[src/rtl/regfile_write_arbiter.sv]
// Register-file write-port arbiter: round-robin between ALU (A) and load (B)
// writeback, one registered write per cycle, register-0 writes swallowed,
// saturating conflict counter for performance debug.
module regfile_write_arbiter #(
  parameter int unsigned WIDTH = 32,
  parameter int unsigned ADDR  = 5,
  parameter int unsigned CNT_W = 8
) (
  input  logic             clk,
  input  logic             rst,
  input  logic             stall,
  input  logic             a_valid,
  input  logic [ADDR-1:0]  a_addr,
  input  logic [WIDTH-1:0] a_data,
  output logic             a_ready,
  input  logic             b_valid,
  input  logic [ADDR-1:0]  b_addr,
  input  logic [WIDTH-1:0] b_data,
  output logic             b_ready,
  output logic             wr_load,
  output logic [ADDR-1:0]  wr_addr,
  output logic [WIDTH-1:0] wr_data,
  output logic             prio_b,
  output logic [CNT_W-1:0] conflict_cnt
);

  localparam logic [CNT_W-1:0] CNT_MAX = {CNT_W{1'b1}};

  typedef enum logic {
    PREF_A = 1'b0,
    PREF_B = 1'b1
  } arb_state_t;

  arb_state_t state;

  logic             arb_en;
  logic             conflict;
  logic             grant_a;
  logic             grant_b;
  logic [ADDR-1:0]  sel_addr;
  logic [WIDTH-1:0] sel_data;

  // Grant decision: preferred side wins a conflict; reset and stall block all grants
  always_comb begin
    arb_en   = !rst && !stall;
    conflict = a_valid && b_valid;
    grant_a  = 1'b0;
    grant_b  = 1'b0;
    if (arb_en) begin
      if (conflict) begin
        grant_a = (state == PREF_A);
        grant_b = (state == PREF_B);
      end else begin
        grant_a = a_valid;
        grant_b = b_valid;
      end
    end
    sel_addr = grant_b ? b_addr : a_addr;
    sel_data = grant_b ? b_data : a_data;
  end

  assign a_ready = grant_a;
  assign b_ready = grant_b;
  assign prio_b  = (state == PREF_B);

  // Arbitration state, output stage and conflict counter
  always_ff @(posedge clk) begin
    if (rst) begin
      state        <= PREF_A;
      wr_load      <= 1'b0;
      wr_addr      <= '0;
      wr_data      <= '0;
      conflict_cnt <= '0;
    end else begin
      if (grant_a || grant_b) begin
        wr_addr <= sel_addr;
        wr_data <= sel_data;
        // Register 0 is hardwired; the slot is consumed but nothing is written
        wr_load <= (sel_addr != '0);
        if (conflict) begin
          state <= grant_a ? PREF_B : PREF_A;
        end
      end else begin
        wr_load <= 1'b0;
      end
      if (arb_en && conflict && (conflict_cnt != CNT_MAX)) begin
        conflict_cnt <= conflict_cnt + CNT_W'(1);
      end
    end
  end

endmodule

[config.mk]
export PLATFORM = asap7
export DESIGN_NAME = regfile_write_arbiter
export DESIGN_NICKNAME = d
export VERILOG_FILES = /design/src/rtl/regfile_write_arbiter.sv
export SDC_FILE = /design/constraint.sdc
export NUM_CORES = 1
export LEC_CHECK = 0
export BUFFER_PORTS_ARGS = -buffer_cell BUFx2_ASAP7_75t_R
export CAP_MARGIN = 20
export CORE_UTILIZATION = 35
export CORNER = TC
export DETAILED_ROUTE_END_ITERATION = 8
export PLACE_DENSITY = 0.65
export SLEW_MARGIN = 15
export SYNTH_ARGS = -nofsm -noshare
export SYNTH_HDL_FRONTEND = slang
export SYNTH_SLANG_ARGS = --single-unit
[constraint.sdc]
# times in ps, capacitances in fF
create_clock -name clk -period 310 [get_ports clk]
set_input_delay 15.5 -clock clk [delete_from_list [all_inputs] [get_ports clk]]
set_output_delay 15.5 -clock clk [all_outputs]
set_load 3 [all_outputs]
==> flow_summary_export.csv, run 1 <==
group,metric,value,unit
outcome,status,"finished, final reports clean",
routing,drtIter0Drc,40,
synth,synth.cell_area,36.6,um^2
place,port_buffers,127,
synth,syn_inst,313,
power,p_clk_frac,0.281,
power,p_per_area,8080,nW/um^2
grt,overflow,0,
synth,yosys.area.top_type,"DFFHQNx1",
place,place.gp.congestion,0.543,
timing,slew_violations,0,
grt,grt_max_degree,76,
timing,period_minus_slack,290,ps
clock_tree,root_buffer,"BUFx2",
timing,tns,0,ps
timing,setup-violations-final,0,
worst_setup_path,cp.required,295,ps
floorplan,dieHeight,12.2,um
synth,synth_cell_types,22,
worst_setup_path,cp_slowest_cell,"DFFHQNx1",
worst_setup_path,crit_fanout,15,
grt,track_usage,0.0774,
clock_tree,path_clk_slew,43,ps
routing,dr_total_vias,3372,
worst_setup_path,end_kind,"output port",
finish,fin_area,53.3,um^2
routing,wl_m4,78,um
synth,ys_warn_count,1,
clock_tree,clock-sinks,47,
flow_run,drv_cap,0,
floorplan,die_w,12.2,um
power,ir_drop,2350,uV
hold_path,min_path_type,"input port to flop",
routing,avgViaCountPerCell,5.79,
place,place_area,46.8,um^2
worst_setup_path,cpPeakStageDelay,67,ps
timing,fin_crit_sh,0.936,
worst_setup_path,worstSetupPathType,"flop to output port",
finish,layout.nets,586,
routing,firstDrtPassIters,4,
routing,drcViolationCount,0,
finish,drive_gt1_frac,0.596,
floorplan,die_area,150,um^2
routing,wl_m2,318,um
power,p_int,316,uW
power,power_frac_comb,0.261,
synth,synth_top_area_frac,0.374,
timing,finalHoldViolCount,0,
synth,ys_ff_latch,47,
clock_tree,ctsLongestPathBuffers,2,
routing,postRouteAntennaNets,0,
floorplan,fp.coreArea,101,um^2
finish,synthToLayoutAreaGrowth,45.4,%
grt,grt_first_pass_wirelength,1.52,mm
worst_setup_path,arrival,275,ps
timing,fmax,3450,MHz
timing,rsz0062_at_grt,"no",
clock_tree,cts_made_buffers,5,
synth,synthesis.nets,392,
floorplan,rows,37,
power,p_sw,114,uW
routing,wl_per_cell,1.63,um
worst_setup_path,cp-start-kind,"flop",
timing,slew-limit-headroom,0.313,
floorplan,ios,128,
grt,grt_pass1_vias,3481,
clock_tree,cts_tree,"done",
routing,m3_length,472,um
power,p_leak,48.7,nW
finish,antennaDiodeCount,0,
timing,fin_ws,19.8,ps
power,sequentialPowerShare,0.459,
synth,syn_area_per_cell,0.117,um^2
timing,tightestPinTransition,220,ps
power,switching_share,0.265,
clock_tree,ctsHtreeMaxLevel,2,
place,dp_slack,46.8,ps
timing,clock_skew,4.91,ps
synth,synthTopCellsByArea,"DFFHQNx1, OA211x2, AO21x1",
place,hpwl,665,um
synth,seq_area_frac_synth,0.374,
clock_tree,cts_setup_buffers,0,
floorplan,initial_core_util,0.361,
routing,routed_wl,949,um
clock_tree,clock_latency,57,ps
worst_setup_path,cp_cell_sequence,"AND2x2 > OR3x2 > INVx3 > BUFx6f > BUFx2",
cell usage in the layout, fill, tap and decap left out, types with 3 or more instances in the layout:
cell / n
DFFHQNx1: 47
BUFx2: 207
NOR2x1: 3
OA211x2: 43
OAI21x1: 3
AO21x1: 41
BUFx6f: 4
AND2x2: 39
OR2x2: 3
OR3x1: 9
NAND2x1: 40
INVx1: 50
AND3x1: 5
kinds of logic (layout without fill, tap and decap cells):
logic type | after synthesis | count (layout) | synth area share
AO/OA/AOI/OAI | 90 | 90 | 0.257
buffers and inverters | 71 | 266 | 0.115
flip-flops | 47 | 47 | 0.374
AND/OR/NAND/NOR | 105 | 105 | 0.254
power groups by stage:
stage | Clock [mW] | Sequential [mW] | Combinational, mW
after global placement | 0 | 0.205 | 0.0942
final | 0.121 | 0.197 | 0.112
after detailed placement | 0 | 0.206 | 0.0947
after CTS | 0.122 | 0.198 | 0.105
after floorplan | 0 | 0.205 | 0.0626
after global routing | 0.128 | 0.198 | 0.118
final timing paths:
path                   start              end  slack (ps)  cells after the start
max                   prio_b          b_ready          20                      5
min                b_data[8]       wr_data[8]           3                      3
max reg2reg           prio_b      wr_data[25]          37                      6
min reg2reg  conflict_cnt[1]  conflict_cnt[1]          76                      2
cell type report:
class	instances	area, um^2
fill	583	48.1
multi-input combinational	195	18.7
timing repair buffer	207	15.4
sequential	47	13.7
inverter	51	2.26
tap	74	2.16
clock buffer	8	1.04
cell usage after synthesis:
cell type and instances:
AND2x2 39, AND3x1 5, AND4x1 1, AO21x1 41
AO31x2 1, AOI21x1 2, BUFx12f 1, BUFx2 13
BUFx3 2, BUFx6f 4, DFFHQNx1 47, INVx1 50
INVx2 1, NAND2x1 40, NOR2x1 3, OA211x2 43
OAI21x1 3, OR2x2 3, OR3x1 9, OR3x2 1
OR4x1 2, OR5x1 2
critical path, delay by kind of cell (launching register included):
family        cells  cell delay, ps
buf+inv           3              80
flops             1              67
simple gates      2              67
flip-flops by register name (all words and copies together) (netlist names):
| register | cells |
|---|---|
| wr_data | 32 |
| wr_load | 1 |
| prio_b | 1 |
| conflict_cnt | 8 |
| wr_addr | 5 |
stage by stage:
step | hold slack [ps] | utilization | power [mW] | instances
after CTS | 0.0434 | 0.505 | 0.425 | 554
after detailed placement | 36.0 | 0.461 | 0.300 | 499
final | 2.96 | 0.525 | 0.431 | 582
after global routing | 0.000187 | 0.525 | 0.444 | 582
after floorplan | 10.2 | - | 0.267 | 313
after global placement | 35.6 | 0.461 | 0.300 | 499
timing repair:
| item | in CTS | in global routing |
|---|---|---|
| endpoints found under the setup margin | 0 | 1 |
| hold buffers | 47 | 28 |
| hold endpoints to repair | 27 | 18 |
| resized for setup | 0 | 1 |
metal layers:
metal  vias to the layer above  share of wire  track usage
M4                          83          0.082       0.0243
M5                           0          0.083       0.0473
M7                           -              0            0
M1                        1416              -            -
M2                        1683           0.34        0.146
M3                         190           0.50        0.161
M6                           0              0            0
(Power assumes the default switching activity.)
==> run 2: changes to the inputs <==
==> constraint.sdc (replaced) <==
# times in ps, capacitances in fF
create_clock -name clk -period 340 [get_ports clk]
set_input_delay 17 -clock clk [delete_from_list [all_inputs] [get_ports clk]]
set_output_delay 17 -clock clk [all_outputs]
set_load 3 [all_outputs]
==> run 2 against run 1 <==
  * Via count decreased by 6.9%
  * Routed wire length decreased by 7.7%
  * Clock skew increased by 0.27 ps
  * Power decreased by 18%
  * Sequential cell count unchanged
  * First-iteration DRC count increased by 85%
  * Critical endpoint unchanged
  * Worst setup slack got worse by 8.6 ps
  * Non-clock buffer count decreased by 51
  * Final area decreased by 8.0%
  * Sequential share of layout area increased by 2.2 points
  * Utilization decreased by 4.2 points
  * Clock-buffer cell count unchanged
==> flow_summary_export.csv, run 2 (same netlist as run 1, synthesis figures left out) <==
group,metric,value,unit
outcome,status,"finished, final reports clean",
timing,period_minus_slack,329,ps
grt,use_m2,0.141,
place,place_area,46.5,um^2
finish,fin_cells,531,
grt,grt_first_pass_wirelength,1.39,mm
timing,slew_violations,0,
hold_path,hp-start,"a_data[2]",
finish,layout.nets,535,
routing,routed_wl,876,um
timing,tns,0,ps
worst_setup_path,crit_fanout,39,
place,port_buffers,127,
place,hpwl,638,um
clock_tree,ctsHtreeMaxLevel,2,
place,place_inst,498,
hold_path,whs_path_depth,3,
place,place.gp.congestion,0.543,
worst_setup_path,arrival,312,ps
worst_setup_path,cp_num_buf_inv,2,
floorplan,ios,128,
clock_tree,root_buffer,"BUFx2",
routing,firstDrtPassIters,3,
timing,fin_crit_sh,0.967,
finish,antennaDiodeCount,0,
routing,drtIter0Drc,74,
finish,reg.largest.list,"wr_data x32, conflict_cnt x8, wr_addr x5",
hold_path,min_path_type,"input port to flop",
worst_setup_path,r2r_cells,6,
routing,avgViaCountPerCell,5.91,
worst_setup_path,cp.required,323,ps
finish,largest_register,"wr_data",
floorplan,initial_core_util,0.361,
routing,dr_total_vias,3140,
finish,synthToLayoutAreaGrowth,33.8,%
grt,grt_max_degree,52,
finish,drive_gt1_frac,0.551,
worst_setup_path,cpPeakStageDelay,67,ps
hold_path,min_to,"wr_data[2]",
clock_tree,post_cts_resized,0,
power,ir_drop,1990,uV
worst_setup_path,path_depth,4,
grt,overflow,0,
power,p_per_area,7230,nW/um^2
floorplan,dieHeight,12.2,um
floorplan,fp.coreArea,101,um^2
worst_setup_path,cp-start-kind,"flop",
floorplan,die_w,12.2,um
routing,wl_per_cell,1.65,um
grt,busiest_layer,"M3",
finish,largest_reg_flops,32,
finish,mostFrequentLayoutCells,"BUFx2, INVx1, DFFHQNx1",
timing,finalHoldViolCount,0,
timing,slew-limit-headroom,0.492,
finish,fin_area,49.0,um^2
routing,postRouteAntennaNets,0,
routing,drcViolationCount,0,
timing,clock_skew,5.18,ps
power,p_leak,43.2,nW
timing,tightestPinTransition,163,ps
finish,final_common_cell,"BUFx2",
timing,rsz0062_at_grt,"no",
clock_tree,cts_made_buffers,5,
floorplan,die_area,150,um^2
flow_run,drv_cap,0,
worst_setup_path,reg2reg_to,"wr_data[30]",
worst_setup_path,cp_cell_sequence,"AND2x2 > OR3x2 > INVx2 > BUFx2",
worst_setup_path,r2r_slack,43,ps
worst_setup_path,end_kind,"output port",
grt,grt_pass1_vias,3150,
clock_tree,clock-sinks,47,
clock_tree,clock_latency,55,ps
grt,m3_usage,0.143,
timing,fmax,3040,MHz
clock_tree,cts_tree,"done",
worst_setup_path,worstSetupPathType,"flop to output port",
clock_tree,ctsLongestPathBuffers,2,
clock_tree,path_clk_slew,41,ps
power,p_total,354,uW
grt,grtUsagem4,0.0262,
timing,setup-violations-final,0,
grt,track_usage,0.0710,
worst_setup_path,cpLargestDelayFamily,"buffers and inverters",
floorplan,rows,37,
worst_setup_path,cp_slowest_cell,"DFFHQNx1",
worst_setup_path,reg2reg_from,"prio_b",
run 2: cell type report:
cell class              instances  area [um^2]
fillers                       584         52.4
multi-input cells             195         18.7
flip-flops and latches         47         13.7
repair buffers                156         11.5
inverters                      51         2.25
well taps                      74         2.16
clock buffers                   8        0.714
run 2: worst max-delay path by stage:
stage                      start     endpoint  slack (ps)
after global routing      prio_b      b_ready           7
after CTS                 prio_b      b_ready          18
after detailed placement  prio_b   wr_addr[2]          66
after global placement    prio_b  wr_data[29]          71
after floorplan           prio_b   wr_data[2]         104
final                     prio_b      b_ready          11
run 2: per-layer routing:
layer | share of wire | wire length, um
M2 | 0.36 | 317
M4 | 0.089 | 78
M6 | 0 | 0
M7 | 0 | 0
M5 | 0.090 | 79
M3 | 0.46 | 401
run 2: what timing repair did:
action | 4_1_cts | 5_1_grt
hold buffers | 2 | 23
setup endpoints to repair | 0 | 0
endpoints found under the hold margin | 2 | 17
setup buffers | 0 | 0
run 2: worst min-delay path, cell delays in order:
cell and delay [ps]:
BUFx2 15, AND2x2 18, OA211x2 30
run 2: power by group:
group / switching (mW) / internal (mW) / leakage (nW)
Combinational: 0.0392 / 0.0506 / 31.9
Sequential: 0.00633 / 0.174 / 10.5
Clock: 0.0514 / 0.0331 / 0.784
Total: 0.0969 / 0.257 / 43.2
run 2: through the flow:
stage               hold WS (ps)  setup WS (ps)   util
CTS                         1.48           17.7  0.467
global route               0.193           6.77  0.483
floorplan                   11.7            104      -
finish                      4.47           11.2  0.483
global placement            36.8           70.7  0.458
detailed placement          37.3           66.0  0.458
==> run 3: changes to the inputs <==
--- a/config.mk
+++ b/config.mk
@@ -5,7 +5,7 @@
 export SDC_FILE = /design/constraint.sdc
 export NUM_CORES = 1
 export LEC_CHECK = 0
-export BUFFER_PORTS_ARGS = -buffer_cell BUFx2_ASAP7_75t_R
+export BUFFER_PORTS_ARGS = -buffer_cell BUFx3_ASAP7_75t_R
 export CAP_MARGIN = 20
 export CORE_UTILIZATION = 35
 export CORNER = TC
==> run 3 against run 2 <==
  * Sequential cell count stayed put
  * Utilization is 4.8 points higher
  * Clock-buffer cell count is 1 lower
  * Non-clock buffer count is 40 higher
  * Critical endpoint unchanged
  * Largest power group unchanged
  * Highest routed layer unchanged
==> flow_summary_export.csv, run 3 (same netlist as run 1, synthesis figures left out) <==
group,metric,value,unit
floorplan,dieHeight,12.2,um
floorplan,rows,37,
grt,track_usage,0.0727,
worst_setup_path,arrival,300,ps
flow_run,drv_cap,0,
grt,grt_pass1_vias,3216,
outcome,status,"finished, final reports clean",
routing,postRouteAntennaNets,0,
worst_setup_path,end_kind,"output port",
timing,tns,0,ps
worst_setup_path,cp.required,323,ps
timing,slew_violations,0,
clock_tree,path_clk_slew,47,ps
power,p_leak,52.0,nW
routing,routed_wl,918,um
timing,clock_skew,5.93,ps
clock_tree,ctsHtreeMaxLevel,2,
routing,dr_total_vias,3294,
worst_setup_path,worstSetupPathType,"flop to output port",
routing,wl_m4,83,um
timing,fin_crit_sh,0.931,
grt,grt_first_pass_wirelength,1.42,mm
finish,final_common_cell,"BUFx3",
clock_tree,root_buffer,"BUFx2",
timing,setup-violations-final,0,
timing,finalHoldViolCount,0,
finish,n_fill_cell,566,
timing,tightestPinTransition,144,ps
power,p_total,376,uW
routing,wl_m2,344,um
routing,avgViaCountPerCell,5.77,
finish,largest_register,"wr_data",
finish,antennaDiodeCount,0,
finish,multi_input_area,18.7,um^2
floorplan,fp.coreArea,101,um^2
power,p_per_area,6970,nW/um^2
routing,drcViolationCount,0,
clock_tree,clock-sinks,47,
routing,m3_length,422,um
power,ir_drop,2120,uV
timing,slew-limit-headroom,0.549,
worst_setup_path,cp-start-kind,"flop",
finish,synthToLayoutAreaGrowth,47.2,%
routing,wl_per_cell,1.61,um
worst_setup_path,crit_fanout,39,
timing,fin_ws,23.5,ps
finish,post-route-util,0.532,
finish,mostFrequentLayoutCells,"BUFx3, BUFx2, INVx1",
finish,drive_gt1_frac,0.588,
timing,period_minus_slack,317,ps
place,hpwl,669,um
routing,firstDrtPassIters,3,
finish,reg.largest.list,"wr_data x32, conflict_cnt x8, wr_addr x5",
clock_tree,ctsLongestPathBuffers,2,
worst_setup_path,r2r_slack,50,ps
timing,rsz0062_at_grt,"no",
timing,fmax,3160,MHz
place,dp_slack,66.9,ps
clock_tree,clock_latency,56,ps
hold_path,min_path_type,"input port to flop",
place,place.gp.congestion,0.548,
floorplan,die_area,150,um^2
floorplan,ios,128,
grt,overflow,0,
worst_setup_path,r2r_cells,6,
finish,regArea,13.7,um^2
place,port_buffers,127,
finish,largest_reg_flops,32,
finish,layout.nets,575,
clock_tree,cts_tree,"done",
floorplan,die_w,12.2,um
grt,grt_max_degree,40,
routing,drtIter0Drc,66,
floorplan,initial_core_util,0.361,
hold_path,whs_path_depth,3,
clock_tree,cts_made_buffers,5,
-- run 3: per-stage QoR --
step	hold WS [ps]	cell area (um^2)	cells
after detailed placement	33.8	48.5	499
after floorplan	11.7	36.6	313
final	2.02	53.9	571
after CTS	0.229	50.3	521
after global placement	32.7	48.5	499
after global routing	0.0471	53.9	571
-- run 3: timing repair --
item	CTS	global route
hold endpoints to repair	10	32
setup buffers	0	0
resized for setup	0	0
setup endpoints to repair	0	0
hold buffers	14	50
-- run 3: report_power, final --
group | internal [mW] | leakage, nW | switching (mW) | total, mW
sequential | 0.174 | 10.5 | 0.00647 | 0.180
clock | 0.0339 | 0.861 | 0.0542 | 0.0882
combinational | 0.0657 | 40.7 | 0.0419 | 0.108
-- run 3: cell type report --
cell class,count,share of cell area
Clock buffer,7,0.0127
Tap cell,74,0.0400
Sequential cell,47,0.254
Multi-Input combinational cell,195,0.347
Timing Repair Buffer,196,0.303
Inverter,51,0.0416
Clock inverter,1,0.00135
-- run 3: critical path: stages, from the launching register on --
cell      delay, ps
DFFHQNx1         67
AND2x2           28
OR3x2            37
INVx2            62
BUFx3            43
-- run 3: final timing paths --
check                                      from              end
worst min register to register  conflict_cnt[7]  conflict_cnt[7]
worst max register to register           prio_b      wr_data[19]
worst max-delay path                     prio_b          b_ready
worst min-delay path                  b_addr[1]       wr_addr[1]
-- run 3: metal layers --
layer  part of all wire  track usage
M6                    0            0
M5                0.074       0.0401
M2                 0.37        0.148
M7                    0            0
M4                0.090       0.0294
M3                 0.46        0.140
